File: src/rtl/uart_rx.sv
// uart_rx: 16x-oversampled receiver for 11-bit frames
// (start, 8 data LSB-first, parity, stop). Holds one received byte plus
// status flags for the host; a one-cycle read strobe consumes the byte.
//
// Host handshake: rxrdy is high while data holds an unread byte. A read
// pulse sampled on a clock edge clears rxrdy and all error flags from the
// next cycle on. A read coinciding with a frame delivery consumes the old
// byte, so the new byte loads with rxrdy kept high and overrun not set.
//
// rxstate exposes the receiver FSM for observation:
// 0 IDLE, 1 START, 2 DATA, 3 PARITY, 4 STOP, 5 BREAK.
module uart_rx (
   input  logic       mclkx16,
   input  logic       reset,
   input  logic       rx,
   input  logic       paritymode,
   input  logic       read,
   output logic [7:0] data,
   output logic       rxrdy,
   output logic       parityerr,
   output logic       framingerr,
   output logic       overrun,
   output logic [2:0] rxstate
);

   typedef enum logic [2:0] {
      IDLE   = 3'd0,
      START  = 3'd1,
      DATA   = 3'd2,
      PARITY = 3'd3,
      STOP   = 3'd4,
      BREAK  = 3'd5
   } state_t;

   state_t     state, state_next;
   logic       rx_m, rx_s;
   logic [3:0] cnt, cnt_next;
   logic [2:0] bitidx;
   logic [7:0] shreg;
   logic       runpar;
   logic       perr_q;
   logic       sample;
   logic       deliver;

   // The counter runs modulo 16 from the start edge, so a count of 7
   // lands mid-bit for the start bit and every following bit.
   assign sample  = (cnt == 4'd7);
   assign rxstate = state;

   // Two-flop synchronizer for the asynchronous line; idles high.
   always_ff @(posedge mclkx16) begin
      if (!reset) begin
         rx_m <= 1'b1;
         rx_s <= 1'b1;
      end else begin
         rx_m <= rx;
         rx_s <= rx_m;
      end
   end

   // Next-state, counter and delivery decode.
   always_comb begin
      state_next = state;
      deliver    = 1'b0;
      case (state)
         IDLE:   if (!rx_s) state_next = START;
         START:  if (sample) state_next = rx_s ? IDLE : DATA;
         DATA:   if (sample && (bitidx == 3'd7)) state_next = PARITY;
         PARITY: if (sample) state_next = STOP;
         STOP: begin
            if (sample) begin
               deliver    = 1'b1;
               state_next = rx_s ? IDLE : BREAK;
            end
         end
         BREAK:  if (rx_s) state_next = IDLE;
         default: state_next = IDLE;
      endcase
      // Leaving IDLE loads 1 so that the detecting edge counts as cycle 0.
      if ((state_next == IDLE) || (state_next == BREAK))
         cnt_next = 4'd0;
      else
         cnt_next = cnt + 4'd1;
   end

   // FSM state and bit-timing counter.
   always_ff @(posedge mclkx16) begin
      if (!reset) begin
         state <= IDLE;
         cnt   <= 4'd0;
      end else begin
         state <= state_next;
         cnt   <= cnt_next;
      end
   end

   // Frame assembly: shift data in LSB first, keep running parity and
   // latch the parity verdict so the stop edge only has to deliver.
   always_ff @(posedge mclkx16) begin
      if (!reset) begin
         bitidx <= 3'd0;
         shreg  <= 8'h00;
         runpar <= 1'b0;
         perr_q <= 1'b0;
      end else if (sample) begin
         case (state)
            START: begin
               bitidx <= 3'd0;
               runpar <= 1'b0;
            end
            DATA: begin
               shreg  <= {rx_s, shreg[7:1]};
               runpar <= runpar ^ rx_s;
               bitidx <= bitidx + 3'd1;
            end
            PARITY: perr_q <= (rx_s != (paritymode ^ runpar));
            default: ;
         endcase
      end
   end

   // Host-visible byte and flags; delivery wins over a plain read.
   always_ff @(posedge mclkx16) begin
      if (!reset) begin
         data       <= 8'h00;
         rxrdy      <= 1'b0;
         parityerr  <= 1'b0;
         framingerr <= 1'b0;
         overrun    <= 1'b0;
      end else if (deliver) begin
         data       <= shreg;
         rxrdy      <= 1'b1;
         parityerr  <= perr_q;
         framingerr <= !rx_s;
         overrun    <= read ? 1'b0 : (overrun | rxrdy);
      end else if (read) begin
         rxrdy      <= 1'b0;
         parityerr  <= 1'b0;
         framingerr <= 1'b0;
         overrun    <= 1'b0;
      end
   end

endmodule

File: config.mk
export PLATFORM = asap7
export DESIGN_NAME = uart_rx
export DESIGN_NICKNAME = d
export VERILOG_FILES = /design/src/rtl/uart_rx.sv
export SDC_FILE = /design/constraint.sdc
export NUM_CORES = 1
export LEC_CHECK = 0
export BUFFER_PORTS_ARGS = -buffer_cell BUFx4_ASAP7_75t_R
export CAP_MARGIN = 20
export CORE_MARGIN = 1.5
export CORE_UTILIZATION = 30
export CORNER = TC
export CTS_CLUSTER_DIAMETER = 5
export DETAILED_ROUTE_END_ITERATION = 12
export SKIP_CTS_REPAIR_TIMING = 1
export SLEW_MARGIN = 20
export SYNTH_ARGS = -nofsm -noshare
export SYNTH_HDL_FRONTEND = slang
export SYNTH_SLANG_ARGS = --single-unit
File: constraint.sdc
# times in ps, capacitances in fF
create_clock -name mclkx16 -period 305 [get_ports mclkx16]
set_clock_uncertainty 15 [all_clocks]
set_input_delay 45.75 -clock mclkx16 [delete_from_list [all_inputs] [get_ports mclkx16]]
set_output_delay 45.75 -clock mclkx16 [all_outputs]
set_load 1 [all_outputs]
# Word-level counts from Yosys, hierarchy flattened
# Cells that the tools add are included.
[totals] wordCells=58 register_bits=34 output_inout_bits=15
[op_classes] n_bitwise=4 n_mux=19 n_eq_ne=9 n_addsub=2 reduce_logical=11
[ops] op="two-way mux 3 bit" n=7
[ops] op="one-hot mux 3 bit (6 select lines)" n=1
[ops] op="== test 3 bit (second input constant)" n=4
[ops] op="two-way mux 1 bit" n=8
[ops] op="== test 3 x 2 -> 1 bit (second input constant)" n=2
[ops] op="logical NOT 3 bit" n=2
[ops] op="one-hot mux 3 bit (2 select lines)" n=1
[ops] op="AND reduction 2 bit" n=3
[ops] op="adder 4 x 1 -> 4 bit (second input constant)" n=1
[ops] op="== test 4 x 3 -> 1 bit (second input constant)" n=1
[ops] op="nonzero test 2 bit" n=2
[ops] op="adder 3 x 1 -> 3 bit (second input constant)" n=1
[ops] op="== test 3 x 1 -> 1 bit (second input constant)" n=1
[ops] op="two-way mux 2 bit" n=1
[ops] op="one-hot mux 1 bit (2 select lines)" n=1
[ops] op="OR reduction 2 bit" n=1
[ops] op="bitwise XOR 1 bit" n=2
[ops] op="logical AND 1 bit" n=1
[ops] op="logical NOT 1 bit" n=1
[ops] op="logical OR 1 bit" n=1
[ops] op="inequality test 1 bit" n=1
[ops] op="inverter 1 bit" n=1
[ops] op="bitwise OR 1 bit" n=1

# Logic depth before layout (Yosys ltp)
# Gate-level depths: netlist of run 1.
[depth] ltp_word=7 depth_mapped=7 mapped_depth_nobuf=5

# Least setup slack after synthesis of run 1
# OpenSTA, ideal clock, no wires.
[synth_path] path_type="register to register" start="register cnt[0]" end="register shreg[4]" required_time_ps=269.9 arrival_ps=234.5 n_path_buf=2 path_stages_with_launch=7 setup_ps=20.1 slack_ps=35.4 path_cell_list="DFFHQNx1 OR3x1 OR4x1 BUFx6f BUFx12f NAND2x1 OA211x2"
[synth_via] elab_chain_len=2
[synth_lines] element="start, declared" line="37" text="logic [3:0] cnt, cnt_next;"
[synth_lines] element="start signal, assigned" line="93" text="cnt <= cnt_next;"
[synth_lines] element="== test 4 x 3 -> 1 bit" line="47" text="assign sample = (cnt == 4'd7);"
[synth_lines] element="AND reduction 2 bit (no line)"
[synth_lines] element="end signal, assigned" line="112" text="shreg <= {rx_s, shreg[7:1]};"
[synth_lines] element="end, declared" line="39" text="logic [7:0] shreg;"
# Every way passes these cells.
# A chain may end at the register's enable or synchronous reset.

# Final worst setup path of run 1
[layout_path] start="register cnt[0]" end="register bitidx[1]"
[layout_via] elab_chain_len=2
[layout_lines] element="== test 4 x 3 -> 1 bit" line="47"
[layout_lines] element="AND reduction 2 bit (no line)"
[layout_lines] element="end signal, assigned" line="114" text="bitidx <= bitidx + 3'd1;"
[layout_lines] element="end, declared" line="38" text="logic [2:0] bitidx;"
# Every way passes these cells.

==> flow_summary_export.csv, run 1 <==
group,metric,value,unit
cells_and_area,nets,201,
cells_and_area,area_growth_syn_to_layout,15.58,%
global_route,first_global_vias,1364,
detailed_routing,vias_per_cell,5.816,
global_route,grt_overflow_total,0,
timing,tightest_slew,90.69,ps
cells_and_area,mostFrequentLayoutCells,"34 x DFFHQNx1, 24 x INVx1, 23 x OA211x2",
clock_network,cts_tree,"done",
timing,period_share,0.9484,
clock_network,cts_root_buf,"BUFx2",
setup_path,cp.required,329,ps
timing,fmax,3457,MHz
setup_path,end_kind,"flop",
pwr,ir_drop,1807,uV
timing,relSlewSlack,0.7166,
detailed_routing,finalWirelength,398,um
synthesis,syn_area_per_cell,0.1372,um^2
setup_path,crit_type,"flop to flop",
timing,rsz0062_at_grt,"no",
synthesis,synth_fp_nets,179,
synthesis,ys_warn_count,1,
pwr,power.density,7825,mW/mm^2
floorplanning,rows,32,
cells_and_area,diodes,0,
floorplanning,start_util,0.3119,
clock_network,clk_pin_slew,35,ps
synthesis,synthCells,174,
detailed_routing,first_iter_violations,32,
floorplanning,design.core.area,76.52,um^2
floorplanning,design.die.area,142.1,um^2
detailed_routing,drt_pass1_iterations,4,
cells_and_area,layout-drive-gt1-share,0.4619,
detailed_routing,post_drt_wl_per_cell,1.525,um
run,drv_cap,0,
global_route,grt_max_degree,31,
place,place_congestion,0.4929,
place,placed_cells,252,
outcome,outcome,"finished clean",
synthesis,syn-cell-area,23.87,um^2
cells_and_area,layout_commonest_cell,"DFFHQNx1",
timing,finalHoldViolCount,0,
pwr,p_leak,27.82,nW
synthesis,yosysSeqAreaShare,0.4154,
setup_path,cp-start-kind,"flop",
timing,whs,6.095,ps
timing,slew_violations,0,
global_route,grt_pass1_wl,644,um
place,hpwl,281.7,um
detailed_routing,via_count,1518,
floorplanning,die_h,11.92,um
floorplanning,io_pins,20,
floorplanning,die_width,11.92,um
global_route,grt_usage,0.03541,
synthesis,synth_cell_types,32,
detailed_routing,drcViolationCount,0,
cells_and_area,instances_no_fill,261,
timing,finalCriticalPeriod,289.3,ps
clock_network,max-clock-path-buffers,2,
place,port_buffers,19,
setup_path,critPathMaxFanout,7,
timing,setup-violations-final,0,
clock_network,insertion_delay,52,ps
min_path,hold_class,"input port to flop",
detailed_routing,ant_nets,0,
clock_network,cts_htree_levels,2,
timing,fin_tns_setup,0,ps
clock_network,cts_inserted_buffers,5,
clock_network,cts_sinks,34,
setup_path,worstPathArrival,313,ps
synthesis,synth.ff_latch_count,34,
kinds of logic (layout without fill, tap and decap cells):
| group | Yosys count | after routing | share of synthesized area |
|---|---|---|---|
| compound gates | 44 | 44 | 0.2217 |
| xor+xnor | 5 | 5 | 0.03360 |
| buf+inv | 39 | 62 | 0.1112 |
| flops | 34 | 34 | 0.4154 |
| simple gates | 52 | 52 | 0.2181 |
path summary, 6_finish.rpt:
path                     startpoint                      to  slack, ps  cells past startpoint
hold reg to reg     rx_m$_SDFF_PN1_         rx_s$_SDFF_PN1_         31                      1
hold / removal                   rx         rx_m$_SDFF_PN1_          6                      2
setup / recovery  cnt[0]$_SDFF_PP0_  bitidx[1]$_SDFFE_PN0P_         16                      6
setup reg to reg  cnt[0]$_SDFF_PP0_  bitidx[1]$_SDFFE_PN0P_         16                      6
flip-flops by register name, summed over array words and instances, names as in the netlist:
register	flops
data	8
shreg	8
cnt	4
bitidx	3
rxstate	3
framingerr	1
overrun	1
parityerr	1
perr_q	1
runpar	1
rx_m	1
rx_s	1
rxrdy	1
power breakdown:
| group | switching [W] | leakage [nW] | internal (W) | total [W] |
|---|---|---|---|---|
| logic | 0.00000515 | 19.7 | 0.00000530 | 0.0000105 |
| registers | 0.00000141 | 7.45 | 0.000132 | 0.000133 |
| clock network | 0.0000470 | 0.631 | 0.0000254 | 0.0000724 |
synthesized netlist by cell type, drive strengths merged:
cell type	n	area share
AO221	1	0.0061
XNOR2	4	0.027
NOR3	2	0.019
OAI21	2	0.0098
AOI21	5	0.024
OR4	3	0.013
AND5	2	0.017
INV	27	0.053
DFFHQN	34	0.42
AND4	3	0.013
AO31	1	0.0098
OA21	6	0.026
XOR2	1	0.0067
NOR2	3	0.011
NAND2	15	0.055
OR2	8	0.029
OA31	1	0.0092
BUF	12	0.059
OR3	5	0.018
AO21	4	0.015
AND2	6	0.024
OA211	23	0.11
AO211	1	0.0098
AND3	5	0.018
area by class of cell:
cell class                 count  area [um^2]
timing repair buffer          27        2.624
multi-input combinational    101        11.30
clock inverter                 2       0.1458
tap                           64        1.866
sequential                    34        9.914
inverter                      27        1.254
fill                         361        48.93
clock buffer                   6       0.4811
critical path, cell delays in order, from the launching register on:
cell	delay, ps
DFFHQNx1	82
NOR3x2	24
BUFx3	30
AND4x1	54
AND2x2	30
OA21x2	20
OA21x2	20
per-stage QoR:
step	util	instance area (um^2)	total power (W)	worst slack, ps
floorplan	-	23.87	0.0001469	35.36
global placement	0.3514	26.89	0.0001493	24.04
detailed placement	0.3514	26.89	0.0001492	21.93
CTS	0.3596	27.51	0.0002167	16.91
global route	0.3605	27.59	0.0002209	10.40
finish	0.3605	27.59	0.0002159	15.74
routing by layer:
layer	GRT usage	wire length (um)	up-vias
M7	0	0	-
M6	0	0	0
M5	0.01245	13	0
M4	0.01151	16	16
M3	0.06678	186	53
M2	0.08185	181	822
M1	-	-	627
(Power assumes the default switching activity.)
==> run 2, diff against run 1 <==
clock period = 280 ps   (was 305 ps; I/O delays follow)
==> flow_summary_export.csv, run 2 (synthesized netlist as in run 1, its figures left out) <==
group,metric,value,unit
floorplanning,io_pins,20,
place,place_congestion,0.4896,
place,hpwl,289.9,um
setup_path,critPathMaxFanout,15,
detailed_routing,wl_m4,22,um
floorplanning,die_width,11.92,um
cells_and_area,nets,207,
floorplanning,die_h,11.92,um
place,port_buffers,19,
timing,period_share,0.9767,
timing,finalHoldViolCount,0,
cells_and_area,diodes,0,
detailed_routing,via_count,1528,
timing,relSlewSlack,0.7404,
cells_and_area,reg_top3,"data x8, shreg x8, cnt x4",
global_route,grt_pass1_wl,666,um
timing,tightest_slew,83.07,ps
detailed_routing,first_iter_violations,68,
detailed_routing,wl_m3,182,um
outcome,outcome,"finished clean",
setup_path,worstPathArrival,299,ps
setup_path,end_kind,"flop",
timing,fin_tns_setup,0,ps
cells_and_area,layout-drive-gt1-share,0.4877,
pwr,p_leak,29.32,nW
setup_path,crit_type,"flop to flop",
run,drv_cap,0,
floorplanning,design.die.area,142.1,um^2
timing,rsz0062_at_grt,"no",
floorplanning,start_util,0.3119,
cells_and_area,finish.utilization,0.3685,
setup_path,cp-startpoint,"cnt[0]$_SDFF_PP0_",
timing,slew_violations,0,
clock_network,cts_inserted_buffers,5,
floorplanning,rows,32,
global_route,grt_usage,0.03668,
min_path,hold_class,"input port to flop",
global_route,grt_max_degree,31,
setup_path,cp-start-kind,"flop",
clock_network,cts_htree_levels,2,
detailed_routing,ant_nets,0,
detailed_routing,wl_m2,179,um
timing,fmax,3657,MHz
cells_and_area,layout_commonest_cell,"DFFHQNx1",
global_route,grt_overflow_total,0,
clock_network,max-clock-path-buffers,2,
clock_network,insertion_delay,52,ps
global_route,first_global_vias,1443,
pwr,power.density,8214,mW/mm^2
place,placed_cells,257,
detailed_routing,drt_pass1_iterations,3,
timing,setup-violations-final,0,
timing,finalCriticalPeriod,273.5,ps
min_path,min-delay-start,"reset",
pwr,ir_drop,1906,uV
clock_network,cts_root_buf,"BUFx2",
cells_and_area,mostFrequentLayoutCells,"33 x DFFHQNx1, 23 x INVx1, 23 x OA211x2",
detailed_routing,vias_per_cell,5.723,
clock_network,clk_pin_slew,33,ps
floorplanning,design.core.area,76.52,um^2
detailed_routing,finalWirelength,402,um
detailed_routing,drcViolationCount,0,
detailed_routing,post_drt_wl_per_cell,1.506,um
clock_network,cts_sinks,34,
setup_path,r2r-start,"cnt[0]$_SDFF_PP0_",
cells_and_area,instances_no_fill,267,
setup_path,cp.required,306,ps
cells_and_area,area_growth_syn_to_layout,18.15,%
clock_network,cts_tree,"done",
[run 2: cell count changes in the layout (fill, tap and decap cells not counted), sizes merged]
cell	previous run	this run
INV	29	28
BUF	33	40
[run 2: path summary, 6_finish.rpt]
kind,endpoint,slack [ps],depth (start not counted)
worst min register to register,rx_s$_SDFF_PN1_,32,1
worst max register to register,runpar$_SDFFE_PN0P_,7,5
worst max-delay path,runpar$_SDFFE_PN0P_,7,5
worst min-delay path,rx_s$_SDFF_PN1_,9,2
[run 2: cell type report]
type                    instances  area, um^2
clock buffers                   7      0.5103
repair buffers                 33       3.251
flip-flops and latches         34       9.929
multi-input cells             101       11.30
fillers                       372       48.32
clock inverters                 1     0.07290
inverters                      27       1.268
well taps                      64       1.866
[run 2: report_power, final]
group | total (W) | internal [W] | switching, W
logic | 0.0000121 | 0.00000626 | 0.00000581
clock network | 0.0000746 | 0.0000266 | 0.0000480
registers | 0.000145 | 0.000143 | 0.00000143
total | 0.000232 | 0.000176 | 0.0000552
[run 2: worst max-delay path: stages (launching register included)]
cell and delay [ps]:
DFFHQNx2 81, OR3x1 45, OR4x1 47, BUFx6f 29
OAI21x1 14, OA211x2 27
[run 2: metrics by stage]
step                total power, W  hold slack [ps]  setup slack (ps)  instance area [um^2]
finish                   0.0002316            9.136             6.537                 28.20
global route             0.0002378            7.931            0.3340                 28.20
CTS                      0.0002324           -1.594             4.704                 28.02
detailed placement       0.0001629            31.55             6.889                 27.44
global placement         0.0001629            31.07             9.442                 27.44
floorplan                0.0001600            30.68             10.36                 23.87
[run 2: per-layer routing]
metal / global-route usage / share of wire / up-vias
M1: - / - / 639
M2: 0.08512 / 0.45 / 817
M3: 0.06700 / 0.45 / 57
M4: 0.01151 / 0.055 / 15
M5: 0.01600 / 0.045 / 0
M6: 0 / 0 / 0
M7: 0 / 0 / -
